===== config.mk =====
export PLATFORM = ihp-sg13g2
export DESIGN_NAME = tx_word_serializer
export DESIGN_NICKNAME = d
export VERILOG_FILES = /design/src/rtl/tx_word_serializer.sv
export SDC_FILE = /design/constraint.sdc
export NUM_CORES = 1
export LEC_CHECK = 0
export ABC_AREA = 1
export ABC_CLOCK_PERIOD_IN_PS = 1600
export BUFFER_PORTS_ARGS = -buffer_cell sg13g2_buf_2
export CAP_MARGIN = 20
export CORE_UTILIZATION = 57
export DETAILED_ROUTE_END_ITERATION = 8
export PLACE_DENSITY_LB_ADDON = 0.25
export SLEW_MARGIN = 20
export SYNTH_ARGS = -nofsm -noshare
export SYNTH_HDL_FRONTEND = slang
export SYNTH_SLANG_ARGS = --single-unit

===== constraint.sdc =====
create_clock -name hs_clk -period 1.6 [get_ports hs_clk]
set_input_delay 0.08 -clock hs_clk [delete_from_list [all_inputs] [get_ports hs_clk]]
set_output_delay 0.08 -clock hs_clk [all_outputs]
set_load 0.02 [all_outputs]

===== src/rtl/tx_word_serializer.sv =====
// Word-to-bit serializer for a per-lane transmit stage: small word FIFO feeding
// an LSB-first shifter, with a bit-valid qualifier and a saturating underrun count.
module tx_word_serializer #(
    parameter int unsigned WORD_W = 16,
    parameter int unsigned DEPTH  = 4,
    parameter int unsigned CNT_W  = 8
) (
    input  logic                         hs_clk,
    input  logic                         rst,
    input  logic                         flush,
    input  logic [WORD_W-1:0]            in_data,
    input  logic                         in_valid,
    output logic                         in_ready,
    output logic                         ser_bit,
    output logic                         ser_valid,
    output logic [$clog2(DEPTH+1)-1:0]   fifo_level,
    output logic [CNT_W-1:0]             underrun_cnt
);

    localparam int unsigned PTR_W = $clog2(DEPTH);
    localparam int unsigned LVL_W = $clog2(DEPTH + 1);
    localparam int unsigned REM_W = $clog2(WORD_W);

    typedef enum logic {
        IDLE  = 1'b0,
        SHIFT = 1'b1
    } state_t;

    state_t             state;
    logic [WORD_W-1:0]  mem [DEPTH];
    logic [PTR_W-1:0]   wr_ptr;
    logic [PTR_W-1:0]   rd_ptr;
    logic [WORD_W-1:0]  sreg;
    logic [REM_W-1:0]   rem;
    logic [WORD_W-1:0]  head;
    logic               fifo_empty;
    logic               load_slot;
    logic               push;
    logic               pop;

    assign fifo_empty = (fifo_level == '0);
    assign in_ready   = (fifo_level != LVL_W'(DEPTH)) && !flush;
    assign push       = in_valid && in_ready;
    // The shifter takes a new word when idle or when the last bit is on the wire.
    assign load_slot  = (state == IDLE) || (rem == '0);
    assign pop        = !flush && load_slot && !fifo_empty;
    assign head       = mem[rd_ptr];

    // Word storage; write-only path, no bypass to the shifter.
    always_ff @(posedge hs_clk) begin
        if (push) begin
            mem[wr_ptr] <= in_data;
        end
    end

    // FIFO pointers and occupancy; pointers wrap naturally since DEPTH is a power of 2.
    always_ff @(posedge hs_clk or posedge rst) begin
        if (rst) begin
            wr_ptr     <= '0;
            rd_ptr     <= '0;
            fifo_level <= '0;
        end else if (flush) begin
            wr_ptr     <= '0;
            rd_ptr     <= '0;
            fifo_level <= '0;
        end else begin
            if (push) begin
                wr_ptr <= wr_ptr + PTR_W'(1);
            end
            if (pop) begin
                rd_ptr <= rd_ptr + PTR_W'(1);
            end
            case ({push, pop})
                2'b10:   fifo_level <= fifo_level + LVL_W'(1);
                2'b01:   fifo_level <= fifo_level - LVL_W'(1);
                default: fifo_level <= fifo_level;
            endcase
        end
    end

    // Shifter FSM with registered serial outputs and underrun accounting.
    always_ff @(posedge hs_clk or posedge rst) begin
        if (rst) begin
            state        <= IDLE;
            sreg         <= '0;
            rem          <= '0;
            ser_bit      <= 1'b0;
            ser_valid    <= 1'b0;
            underrun_cnt <= '0;
        end else if (flush) begin
            state     <= IDLE;
            sreg      <= '0;
            rem       <= '0;
            ser_bit   <= 1'b0;
            ser_valid <= 1'b0;
        end else begin
            case (state)
                IDLE: begin
                    if (pop) begin
                        ser_bit   <= head[0];
                        ser_valid <= 1'b1;
                        sreg      <= head >> 1;
                        rem       <= REM_W'(WORD_W - 1);
                        state     <= SHIFT;
                    end else begin
                        ser_bit   <= 1'b0;
                        ser_valid <= 1'b0;
                    end
                end
                SHIFT: begin
                    if (rem != '0) begin
                        ser_bit <= sreg[0];
                        sreg    <= sreg >> 1;
                        rem     <= rem - REM_W'(1);
                    end else if (pop) begin
                        ser_bit   <= head[0];
                        ser_valid <= 1'b1;
                        sreg      <= head >> 1;
                        rem       <= REM_W'(WORD_W - 1);
                    end else begin
                        // Stream ran dry at a word boundary: one underrun per stream end.
                        ser_bit   <= 1'b0;
                        ser_valid <= 1'b0;
                        state     <= IDLE;
                        if (underrun_cnt != '1) begin
                            underrun_cnt <= underrun_cnt + CNT_W'(1);
                        end
                    end
                end
                default: begin
                    state     <= IDLE;
                    ser_bit   <= 1'b0;
                    ser_valid <= 1'b0;
                end
            endcase
        end
    end

endmodule

After elaboration in Yosys (flattened, before gate mapping)
Memory sizes are Yosys's and may differ from the RTL's.
Index checks and enable logic that the tools add are counted.

word-level totals
  flip-flop bits (word level) = 38
  bits in writable memories = 64
  input bits = 20
  output and inout port bits = 14
  word-level logic and storage cells = 66
  memories = 1

memory list
  name  words  width  rd ports  clocked after Yosys merged registers in  write ports  line  text
  mem   4      16     1         0                                        1            30    logic [WORD_W-1:0] mem [DEPTH];

cells by class
  $add $sub $neg = 6
  equal/unequal tests = 5
  mux-type cells = 27
  bitwise gates (word level) = 4
  reductions and logical operators = 14

operators by type and width
  operator                                           count
  2-to-1 mux 16 bit                                  3
  one-hot mux 16 bit (2 select lines)                1
  2-to-1 mux 4 bit                                   3
  2-to-1 mux 1 bit                                   10
  adder 8 x 1 -> 8 bit (second input constant)       1
  2-to-1 mux 2 bit                                   4
  != test 8 bit (second input constant)              1
  one-hot mux 4 bit (2 select lines)                 1
  != test 3 bit (second input constant)              2
  one-hot mux 1 bit (2 select lines)                 3
  one-hot mux 3 bit (2 select lines)                 1
  AND reduction 5 bit                                1
  adder 2 x 1 -> 2 bit (second input constant)       2
  logical AND 1 bit                                  4
  zero test 4 bit                                    1
  inverter 1 bit                                     4
  nonzero test 2 bit                                 2
  nonzero test 4 bit                                 1
  subtractor 4 x 1 -> 4 bit (second input constant)  1
  adder 3 x 1 -> 3 bit (second input constant)       1
  zero test 3 bit                                    1
  2-to-1 mux 3 bit                                   1
  nonzero test 3 bit                                 1
  subtractor 3 x 1 -> 3 bit (second input constant)  1
  other kinds (4)                                    5

Logic depth before layout (Yosys ltp)
Gate-level depths: netlist (run 1).

  word-level depth = 8
  gate-level depth with buffers = 13
  depth with buffers taken out = 11

Least setup slack after synthesis (run 1)
OpenSTA, ideal clock, no wires.

  kind = register to register
  start = register fifo_level[0]
  end = memory mem[0][10]
  library setup time = 0.130 ns
  arrival time = 1.166 ns
  data required time = 1.470 ns
  path slack = 0.304 ns
  stages on the path, launching flop included = 9
  path buffers = 2
  clock period less this slack = 1.296 ns
  cell sequence = dfrbpq_1 nor2_2 a21oi_1 nand2_1 inv_1 nand3_1 buf_1 buf_1 o21ai_1

on the way
  longest elaborated chain between the ends = 5

ends and longest elaborated chain
  what                                    line  text
  start, declared                         16    output logic [$clog2(DEPTH+1)-1:0] fifo_level,
  start signal, assigned                  74    2'b10: fifo_level <= fifo_level + LVL_W'(1);
  start signal, assigned                  75    2'b01: fifo_level <= fifo_level - LVL_W'(1);
  start signal, assigned                  76    default: fifo_level <= fifo_level;
  != test 3 bit                           42    assign in_ready = (fifo_level != LVL_W'(DEPTH)) && !flush;
  logical AND 1 bit                       42
  named net in_ready                      13    output logic in_ready,
  logical AND 1 bit                       43    assign push = in_valid && in_ready;
  2-to-1 mux 1 bit                        51    if (push) begin
  2-to-1 mux 1 bit (not written as such)  52    mem[wr_ptr] <= in_data;
  end, declared                           30

The timed path passes the listed nets, and every way through them passes these cells.

Worst setup path in the final report (run 1)
  start = register fifo_level[0]
  end = memory mem[1][11]

on the way
  longest elaborated chain between the ends = 5

ends and longest elaborated chain
  what                                    line
  != test 3 bit                           42
  logical AND 1 bit                       42
  logical AND 1 bit                       43
  2-to-1 mux 1 bit                        51
  2-to-1 mux 1 bit (not written as such)  52

Every way passes these cells.

==> results.yml, run 1 <==
finish:
  diodes: 0
  fin_nets: 731
  syn_to_final_growth_pct: 18.7
  num-fill-cells: 725
  post-route-util: 0.694
  drive_gt1_frac: 0.100
sta:
  finalHoldViolCount: 0
  period_share: 0.865
  rsz0062_at_grt: "false"
  period_needed_ns: 1.38
  drv_fanout: 1
  setup-violations-final: 0
  tightest_slew_ns: 0.243
  max_slew_margin: 0.903
  tns_ns: 0
  report.final.slew_viol_count: 0
  fin_skew_ns: 0.00305
  fmax_ghz: 0.723
die:
  die-area_um2: 25200
  core_area_um2: 14900
  io-pin-count: 34
  die_x_um: 159
  die_h_um: 159
  initial_core_util: 0.585
  row_count: 32
  taps: 0
critical_path:
  timing.rr.end: "mem[1][11]$_DFFE_PP_"
  cp.required_ns: 1.80
  path_cells: "nor2_2, a21oi_1, nand2_1, nor2_1, nand2_1, buf_4, buf_2, o21ai_1"
  cpMaxStageDelayCell: "dfrbpq_1"
  path_common_cell: "nand2_1"
  cp_max_fo: 8
  slowest_delay_ns: 0.23
  reg2reg_depth: 8
  cp-end-kind: "flop"
  reg2reg_from: "fifo_level[0]$_DFFE_PP0P_"
  arrival_ns: 1.58
  crit_type: "flop to flop"
  cp-start-kind: "flop"
  rrSetupSlack_ns: 0.22
power_and_ir_drop:
  powerDensity_nw_per_um2: 779
  irDropWorstVdd_v: 0.00772
  p_leak_nw: 341
  total_power_w: 0.00807
drt:
  firstDrtPassIters: 4
  vias: 4046
  drt_iter0_drc: 309
  wl_metal4_um: 420
  highest_layer: "Metal4"
  wire_per_inst_um: 19.9
  route.metal3.wl_mm: 5.93
  drc: 0
  routed_via_density: 5.63
  routed_wirelength_mm: 14.3
  antenna_left: 0
  metal2Wirelength_mm: 7.99
grt:
  overflow: 0
  antenna_found_initial: 0
  grt_max_degree: 17
  grt_pass1_vias: 4168
  grt_pass1_wl_mm: 24.3
  grt_use_total: 0.0800
cts:
  cts_buffers: 17
  cts_root_buf: "buf_4"
  clockBufferDepth: 2
  clock-sinks: 102
  cts-htree-levels: 4
  cts_tree: "done"
  cts.repair.resized: 0
  cts.clk_slew.worst_paths_ns: 0.04
  clock_latency_ns: 0.33
yosys:
  syn-cell-area_um2: 8730
  yosys.area.top_type: "dfrbpq_1"
  yosysWarningCount: 1
  avgSynthCellArea_um2: 15.7
  yosysUniqueCellTypes: 25
  synth_area_leaders: "dfrbpq_1 57%, o21ai_1 13%, nand2_1 8.0%"
  ys_seq_area_frac: 0.573
  syn-instance-count: 555
  yosys.area.top_type_share: 0.573
  synth_seq_cells: 102
placed_design:
  hpwl_mm: 10.9
  port-buffer-count: 33
  place.gp.congestion: 0.467
hold_path:
  hold_class: "primary input to flop"
  holdPathEnd: "mem[3][9]$_DFFE_PP_"
  whs_path_depth: 3
  min-delay-start: "in_data[9]"
status:
  outcome: "finished, violations left"
  violations: "fanout limit"
job:
  max-cap-violations: 0
==> layer usage <==
layer   track usage  vias to the layer above
Metal5            0                        -
Metal1            -                     2155
Metal2        0.211                     1808
Metal4     0.000713                        0
Metal3        0.119                       83
==> where the power goes <==
part | internal (W) | total [W] | switching (W)
logic | 0.000679 | 0.00183 | 0.00116
clock network | 0.000773 | 0.00139 | 0.000618
registers | 0.00451 | 0.00484 | 0.000329
==> placed cells by master (no fill, tap or decap), types with 16 or more instances in the layout <==
cell type      instances
a21oi_1               40
buf_1                 48
buf_2                 40
buf_8                 16
dfrbpq_1             102
dlygate4sd3_1         16
inv_1                 75
nand2_1               96
nor2_1                21
nor3_1                29
o21ai_1              124
tiehi                 64
==> state kept, by name, summed over array words and instances, names as in the netlist <==
name          flops
fifo_level        3
mem              64
rd_ptr            2
rem               4
ser_bit           1
ser_valid         1
sreg             16
state             1
underrun_cnt      8
wr_ptr            2
==> Yosys cell counts <==
| library cell | number |
|---|---|
| o21ai_1 | 124 |
| dfrbpq_1 | 102 |
| nand2_1 | 96 |
| inv_1 | 65 |
| a21oi_1 | 40 |
| nor3_1 | 29 |
| buf_1 | 26 |
| nor2_1 | 21 |
| nand3_1 | 13 |
| xnor2_1 | 6 |
| nor2_2 | 5 |
| buf_2 | 4 |
| nand2_2 | 4 |
| nor2b_1 | 3 |
| a21o_1 | 2 |
| a221oi_1 | 2 |
| a22oi_1 | 2 |
| buf_8 | 2 |
| inv_2 | 2 |
| xor2_1 | 2 |
| inv_4 | 1 |
| nand2b_1 | 1 |
| nand4_1 | 1 |
| nor3_2 | 1 |
| tiehi | 1 |
==> layout make-up <==
class                      instances  area [um2]  area share
tie                               64         464      0.0448
clock buffer                      17         392      0.0378
multi-input combinational        352        3070       0.296
clock inverter                    10        54.4     0.00525
sequential                       102        5000       0.482
timing repair buffer             106        1000      0.0967
inverter                          68         379      0.0366
==> kinds of logic (layout without fill, tap and decap cells) <==
kind of cell,Yosys count,after routing,synth area share
AOI/OAI and AO/OA,170,170,0.179
xor gates and xnor gates,8,8,0.0133
buffers and inverters,100,201,0.0746
DFF,102,102,0.573
other,1,64,0.000832
and+or+nand+nor,174,174,0.159
==> repair_timing <==
action	CTS	global route
endpoints found under the setup margin	0	0
setup buffers	0	0
hold buffers	15	1
endpoints found under the hold margin	49	1
==> stage by stage <==
stage	cell area, um2	setup slack (ns)	hold slack, ns	instances
2_1_floorplan	9180	0.304	0.232	618
3_3_place_gp	9650	0.319	0.233	676
3_5_place_dp	9650	0.235	0.236	676
4_1_cts	10300	0.221	0.00105	718
5_1_grt	10400	0.00974	0.00239	719
6_report	10400	0.217	0.000710	719
==> critical path: cells and delay by family (launching register included) <==
kind                   cells  cell delay, ns
and+or+nand+nor            4            0.53
buffers and inverters      2            0.27
DFF                        1            0.23
AOI/OAI and AO/OA          2            0.21
==> worst max path at each step <==
stage | depth (start not counted) | start | to | slack (ns)
floorplan | 8 | fifo_level[0]$_DFFE_PP0P_ | mem[0][10]$_DFFE_PP_ | 0.30
global placement | 8 | fifo_level[0]$_DFFE_PP0P_ | mem[1][2]$_DFFE_PP_ | 0.32
detailed placement | 8 | fifo_level[0]$_DFFE_PP0P_ | mem[0][6]$_DFFE_PP_ | 0.23
CTS | 8 | fifo_level[0]$_DFFE_PP0P_ | mem[0][6]$_DFFE_PP_ | 0.22
global route | 8 | fifo_level[0]$_DFFE_PP0P_ | mem[0][4]$_DFFE_PP_ | 0.01
finish | 8 | fifo_level[0]$_DFFE_PP0P_ | mem[1][11]$_DFFE_PP_ | 0.22
(Power assumes the default switching activity.)
==> inputs of run 2 (changes only) <==
--- a/config.mk
+++ b/config.mk
@@ -5,7 +5,6 @@
 export SDC_FILE = /design/constraint.sdc
 export NUM_CORES = 1
 export LEC_CHECK = 0
-export ABC_AREA = 1
 export ABC_CLOCK_PERIOD_IN_PS = 1600
 export BUFFER_PORTS_ARGS = -buffer_cell sg13g2_buf_2
 export CAP_MARGIN = 20
==> run 2 against run 1 <==
Compared with the run above: the flow still finishes with violations (fanout limit); clock-buffer cell count unchanged; register-to-register slack about the same; worst hold slack improved by 0.095 ns; critical path type unchanged.
==> results.yml, run 2 <==
die:
  io-pin-count: 34
  die_h_um: 159
  core_area_um2: 15000
  taps: 0
  row_count: 32
  die_x_um: 159
  die-area_um2: 25400
  initial_core_util: 0.590
finish:
  syn_to_final_growth_pct: 15.5
  diodes: 0
  final_cell_mix: "102 x dfrbpq_1, 68 x mux2_1, 64 x tiehi"
  regMostFlops: "mem"
  biggestRegsByFlops: "mem: 64 flops, sreg: 16 flops, underrun_cnt: 8 flops"
  fin_nets: 544
  final_common_cell: "dfrbpq_1"
  post-route-util: 0.681
  num-fill-cells: 662
  drive_gt1_frac: 0.122
  largest_reg_flops: 64
power_and_ir_drop:
  irDropWorstVdd_v: 0.00653
  total_power_w: 0.00658
  powerDensity_nw_per_um2: 645
  p_leak_nw: 366
grt:
  overflow: 0
  grt_max_degree: 17
  antenna_found_initial: 0
  grt_pass1_wl_mm: 23.2
  grt_use_total: 0.0786
  grt_pass1_vias: 3536
sta:
  setup-violations-final: 0
  period_share: 0.859
  max_slew_margin: 0.858
  holdWs_ns: 0.0953
  tns_ns: 0
  setup_ws_ns: 0.225
  report.final.slew_viol_count: 0
  fmax_ghz: 0.727
  period_needed_ns: 1.37
  drv_fanout: 1
  tightest_slew_ns: 0.355
  fin_skew_ns: 0.00352
  finalHoldViolCount: 0
  rsz0062_at_grt: "false"
yosys:
  synth_area_leaders: "dfrbpq_1 57%, mux2_1 14%, mux4_1 6.9%"
  yosys.area.top_type: "dfrbpq_1"
  syn-instance-count: 379
  synth_ff_type: "dfrbpq_1"
  yosysUniqueCellTypes: 35
  yosysWarningCount: 1
  avgSynthCellArea_um2: 23.3
  syn-cell-area_um2: 8830
  yosys.area.top_type_share: 0.566
  synth_seq_cells: 102
  synth_most_common_cell: "dfrbpq_1"
  ys_seq_area_frac: 0.566
  synth_top_cells_by_count: "102 x dfrbpq_1, 68 x mux2_1, 43 x a21oi_1, 23 x o21ai_1, 19 x nand2_1"
critical_path:
  cp_max_fo: 6
  cp-end-kind: "flop"
  reg2reg_from: "fifo_level[1]$_DFFE_PP0P_"
  timing.rr.end: "mem[2][10]$_DFFE_PP_"
  arrival_ns: 1.59
  reg2reg_depth: 5
  cp.required_ns: 1.82
  cp-start-kind: "flop"
  cpMaxStageDelayCell: "nand4_1"
  rrSetupSlack_ns: 0.23
  crit_type: "flop to flop"
  slowest_delay_ns: 0.37
  path_cells: "inv_1, a21oi_1, nand4_1, buf_2, mux2_1"
placed_design:
  place.gp.congestion: 0.487
  port-buffer-count: 33
  pre_cts_ws_ns: 0.243
  hpwl_mm: 10.5
drt:
  antenna_left: 0
  drc: 0
  drt_iter0_drc: 192
  wire_per_inst_um: 26.9
  metal2Wirelength_mm: 7.80
  firstDrtPassIters: 4
  highest_layer: "Metal5"
  route.metal3.wl_mm: 6.15
  routed_wirelength_mm: 14.3
  vias: 3314
  wl_metal4_um: 343
  routed_via_density: 6.23
job:
  max-cap-violations: 0
cts:
  cts.clk_slew.worst_paths_ns: 0.04
  clockBufferDepth: 2
  clock-sinks: 102
  cts_root_buf: "buf_4"
  cts_tree: "done"
  clock_latency_ns: 0.33
  cts_buffers: 17
  cts.repair.resized: 0
  cts-htree-levels: 4
hold_path:
  whs_path_depth: 5
  holdPathEnd: "fifo_level[1]$_DFFE_PP0P_"
  hold_class: "primary input to flop"
  min-delay-start: "in_valid"
status:
  outcome: "finished, violations left"
  violations: "fanout limit"
## run 2: report_power, final
group | internal, W | switching (W) | total [W]
sequential | 0.00409 | 0.000215 | 0.00430
combinational | 0.000495 | 0.000370 | 0.000866
clock | 0.000773 | 0.000633 | 0.00141
## run 2: area by class of cell
| type | count | area, um2 | share of cell area |
|---|---|---|---|
| sequential | 102 | 5000 | 0.490 |
| multi-input combinational | 240 | 3360 | 0.329 |
| timing repair buffer | 91 | 891 | 0.0873 |
| tie | 64 | 464 | 0.0455 |
| clock buffer | 17 | 392 | 0.0384 |
| clock inverter | 10 | 54.4 | 0.00534 |
| inverter | 8 | 43.5 | 0.00427 |
## run 2: per-layer routing
layer | GRT usage | up-vias
Metal5 | 0 | -
Metal4 | 0.00336 | 2
Metal3 | 0.119 | 60
Metal2 | 0.203 | 1536
Metal1 | - | 1716
## run 2: cells by family (layout without fill, tap and decap cells)
family / Yosys count / after routing / share of synthesized area
buf+inv: 36 / 126 / 0.0534
flops: 102 / 102 / 0.566
mux: 84 / 84 / 0.209
other cells: 1 / 64 / 0.000822
xor+xnor: 4 / 4 / 0.00657
compound gates: 71 / 71 / 0.0754
simple gates: 81 / 81 / 0.0895
## run 2: stage by stage
stage          area (um2)  std cells
3_3_place_gp         9480        488
4_1_cts             10200        532
5_1_grt             10200        532
2_1_floorplan        9290        442
6_report            10200        532
3_5_place_dp         9480        488
## run 2: how the worst max path moves through the flow
stage / from / cells past startpoint / slack (ns) / end
global route: fifo_level[1]$_DFFE_PP0P_ / 5 / 0.09 / mem[2][10]$_DFFE_PP_
global placement: fifo_level[1]$_DFFE_PP0P_ / 5 / 0.30 / mem[2][9]$_DFFE_PP_
detailed placement: fifo_level[1]$_DFFE_PP0P_ / 5 / 0.24 / mem[2][10]$_DFFE_PP_
floorplan: fifo_level[2]$_DFFE_PP0P_ / 5 / 0.42 / underrun_cnt[6]$_DFFE_PP0P_
CTS: fifo_level[1]$_DFFE_PP0P_ / 5 / 0.19 / mem[2][10]$_DFFE_PP_
finish: fifo_level[1]$_DFFE_PP0P_ / 5 / 0.23 / mem[2][10]$_DFFE_PP_
## run 2: worst max-delay path, delay by kind of cell (launching register included)
kind                   cells  cell delay [ns]
multiplexers               1             0.16
flip-flops                 1             0.19
AND/OR/NAND/NOR            1             0.37
buffers and inverters      2             0.34
AO/OA/AOI/OAI              1             0.19
## run 2: timing repair
item	4_1_cts	5_1_grt
setup endpoints to repair	0	0
hold buffers	17	0
setup buffers	0	0
hold endpoints to repair	65	0
==> inputs of run 3 (changes only) <==
--- a/config.mk
+++ b/config.mk
@@ -8,7 +8,7 @@
 export ABC_CLOCK_PERIOD_IN_PS = 1600
 export BUFFER_PORTS_ARGS = -buffer_cell sg13g2_buf_2
 export CAP_MARGIN = 20
-export CORE_UTILIZATION = 57
+export CORE_UTILIZATION = 30
 export DETAILED_ROUTE_END_ITERATION = 8
 export PLACE_DENSITY_LB_ADDON = 0.25
 export SLEW_MARGIN = 20
==> run 3 against run 2 <==
Compared with the run above: the flow still finishes with violations (fanout limit); clock power rose by 62%; design area rose by 3.5%; critical path type unchanged; clock-buffer cell count did not move; critical path depth did not move; setup slack improved by 0.037 ns; sequential share of layout area fell by 1.7 points; utilization fell by 32 points; global-route usage fell by 3.0 points.
==> results.yml, run 3 (synthesis results as in run 2) <==
cts:
  cts_setup_buffers: 0
  cts-htree-levels: 4
  clock_latency_ns: 0.30
  cts_root_buf: "buf_8"
  cts.clk_slew.worst_paths_ns: 0.03
  clock-sinks: 102
  clockBufferDepth: 2
  cts_buffers: 17
  cts_tree: "done"
  cts.repair.resized: 0
placed_design:
  place.gp.congestion: 0.477
  dp.cells: 488
  hpwl_mm: 11.0
  port-buffer-count: 33
  pre_cts_ws_ns: 0.237
finish:
  largest_reg_flops: 64
  syn_to_final_growth_pct: 19.5
  num-fill-cells: 1805
  diodes: 0
  finalNonFillerCells: 530
  final_common_cell: "dfrbpq_1"
  drive_gt1_frac: 0.121
  final_cell_mix: "102 x dfrbpq_1, 68 x mux2_1, 64 x tiehi"
  multi_input_area_um2: 3360
  seq_area_um2: 5000
  biggestRegsByFlops: "mem: 64 flops, sreg: 16 flops, underrun_cnt: 8 flops"
  fin_nets: 542
  regMostFlops: "mem"
sta:
  rsz0062_at_grt: "false"
  period_needed_ns: 1.34
  period_share: 0.836
  tns_ns: 0
  holdWs_ns: 0.00862
  fmax_ghz: 0.748
  tightest_slew_ns: 0.374
  max_slew_margin: 0.851
  setup_ws_ns: 0.263
  setup-violations-final: 0
  report.final.slew_viol_count: 0
  fin_skew_ns: 0.00818
  finalHoldViolCount: 0
  drv_fanout: 1
die:
  taps: 0
  die_h_um: 207
  die-area_um2: 42700
  io-pin-count: 34
  die_x_um: 207
  initial_core_util: 0.304
  core_area_um2: 29100
  row_count: 45
grt:
  grt_pass1_vias: 3497
  overflow: 0
  grt_pass1_wl_mm: 23.3
  grt_max_degree: 17
  antenna_found_initial: 0
  grt_use_total: 0.0484
critical_path:
  arrival_ns: 1.52
  cp_max_fo: 8
  cp.required_ns: 1.78
  cp-end-kind: "flop"
  cp-start-kind: "flop"
  crit_type: "flop to flop"
power_and_ir_drop:
  irDropWorstVdd_v: 0.00771
  powerDensity_nw_per_um2: 706
  p_leak_nw: 1220
status:
  outcome: "finished, violations left"
  violations: "fanout limit"
job:
  max-cap-violations: 0
drt:
  antenna_left: 0
  routed_via_density: 6.02
  wire_per_inst_um: 27.6
  drt_iter0_drc: 111
  route.metal3.wl_mm: 6.85
  routed_wirelength_mm: 14.6
  vias: 3191
  wl_metal4_um: 116
  metal2Wirelength_mm: 7.67
  drc: 0
  firstDrtPassIters: 4
hold_path:
  hold_class: "primary input to flop"
## run 3: stage by stage
stage / total power, W / util / instance area, um2
4_1_cts: 0.00752 / 0.363 / 10600
2_1_floorplan: 0.00494 / - / 9290
3_3_place_gp: 0.00517 / 0.327 / 9510
6_report: 0.00746 / 0.363 / 10600
3_5_place_dp: 0.00519 / 0.327 / 9510
5_1_grt: 0.00772 / 0.363 / 10600
## run 3: cell type report
type,instances,area share
repair buffers,89,0.0845
flip-flops and latches,102,0.473
multi-input cells,240,0.318
clock buffers,17,0.0710
inverters,8,0.00412
tie cells,64,0.0440
clock inverters,10,0.00515
## run 3: power by group
group | total [W] | internal (W) | switching (W)
clock | 0.00229 | 0.00152 | 0.000771
combinational | 0.000861 | 0.000500 | 0.000361
sequential | 0.00431 | 0.00410 | 0.000211
## run 3: path summary, 6_finish.rpt
path | cells after the start | end | startpoint | slack, ns
setup reg to reg | 5 | mem[0][7]$_DFFE_PP_ | fifo_level[2]$_DFFE_PP0P_ | 0.26
max in group asynchronous | 4 | wr_ptr[1]$_DFFE_PP0P_ | rst | 1.04
min in group asynchronous | 2 | underrun_cnt[6]$_DFFE_PP0P_ | rst | 0.07
setup / recovery | 5 | mem[0][7]$_DFFE_PP_ | fifo_level[2]$_DFFE_PP0P_ | 0.26
hold / removal | 2 | mem[1][2]$_DFFE_PP_ | in_data[2] | 0.009
hold reg to reg | 2 | sreg[15]$_DFF_PP0_ | sreg[15]$_DFF_PP0_ | 0.28
## run 3: routing by layer
layer	part of all wire	up-vias	GRT usage
Metal5	0	-	0
Metal4	0.0079	0	0
Metal3	0.47	25	0.0816
Metal2	0.52	1460	0.115
Metal1	-	1706	-
## run 3: critical path, cell delays in order, from the launching register on
cell,delay (ns)
dfrbpq_1,0.22
nand2b_1,0.10
o21ai_1,0.21
or4_1,0.31
buf_1,0.20
mux2_1,0.18
## run 3: what timing repair did
action | 4_1_cts | 5_1_grt
hold endpoints to repair | 58 | 0
endpoints found under the setup margin | 0 | 0
hold buffers | 15 | 0
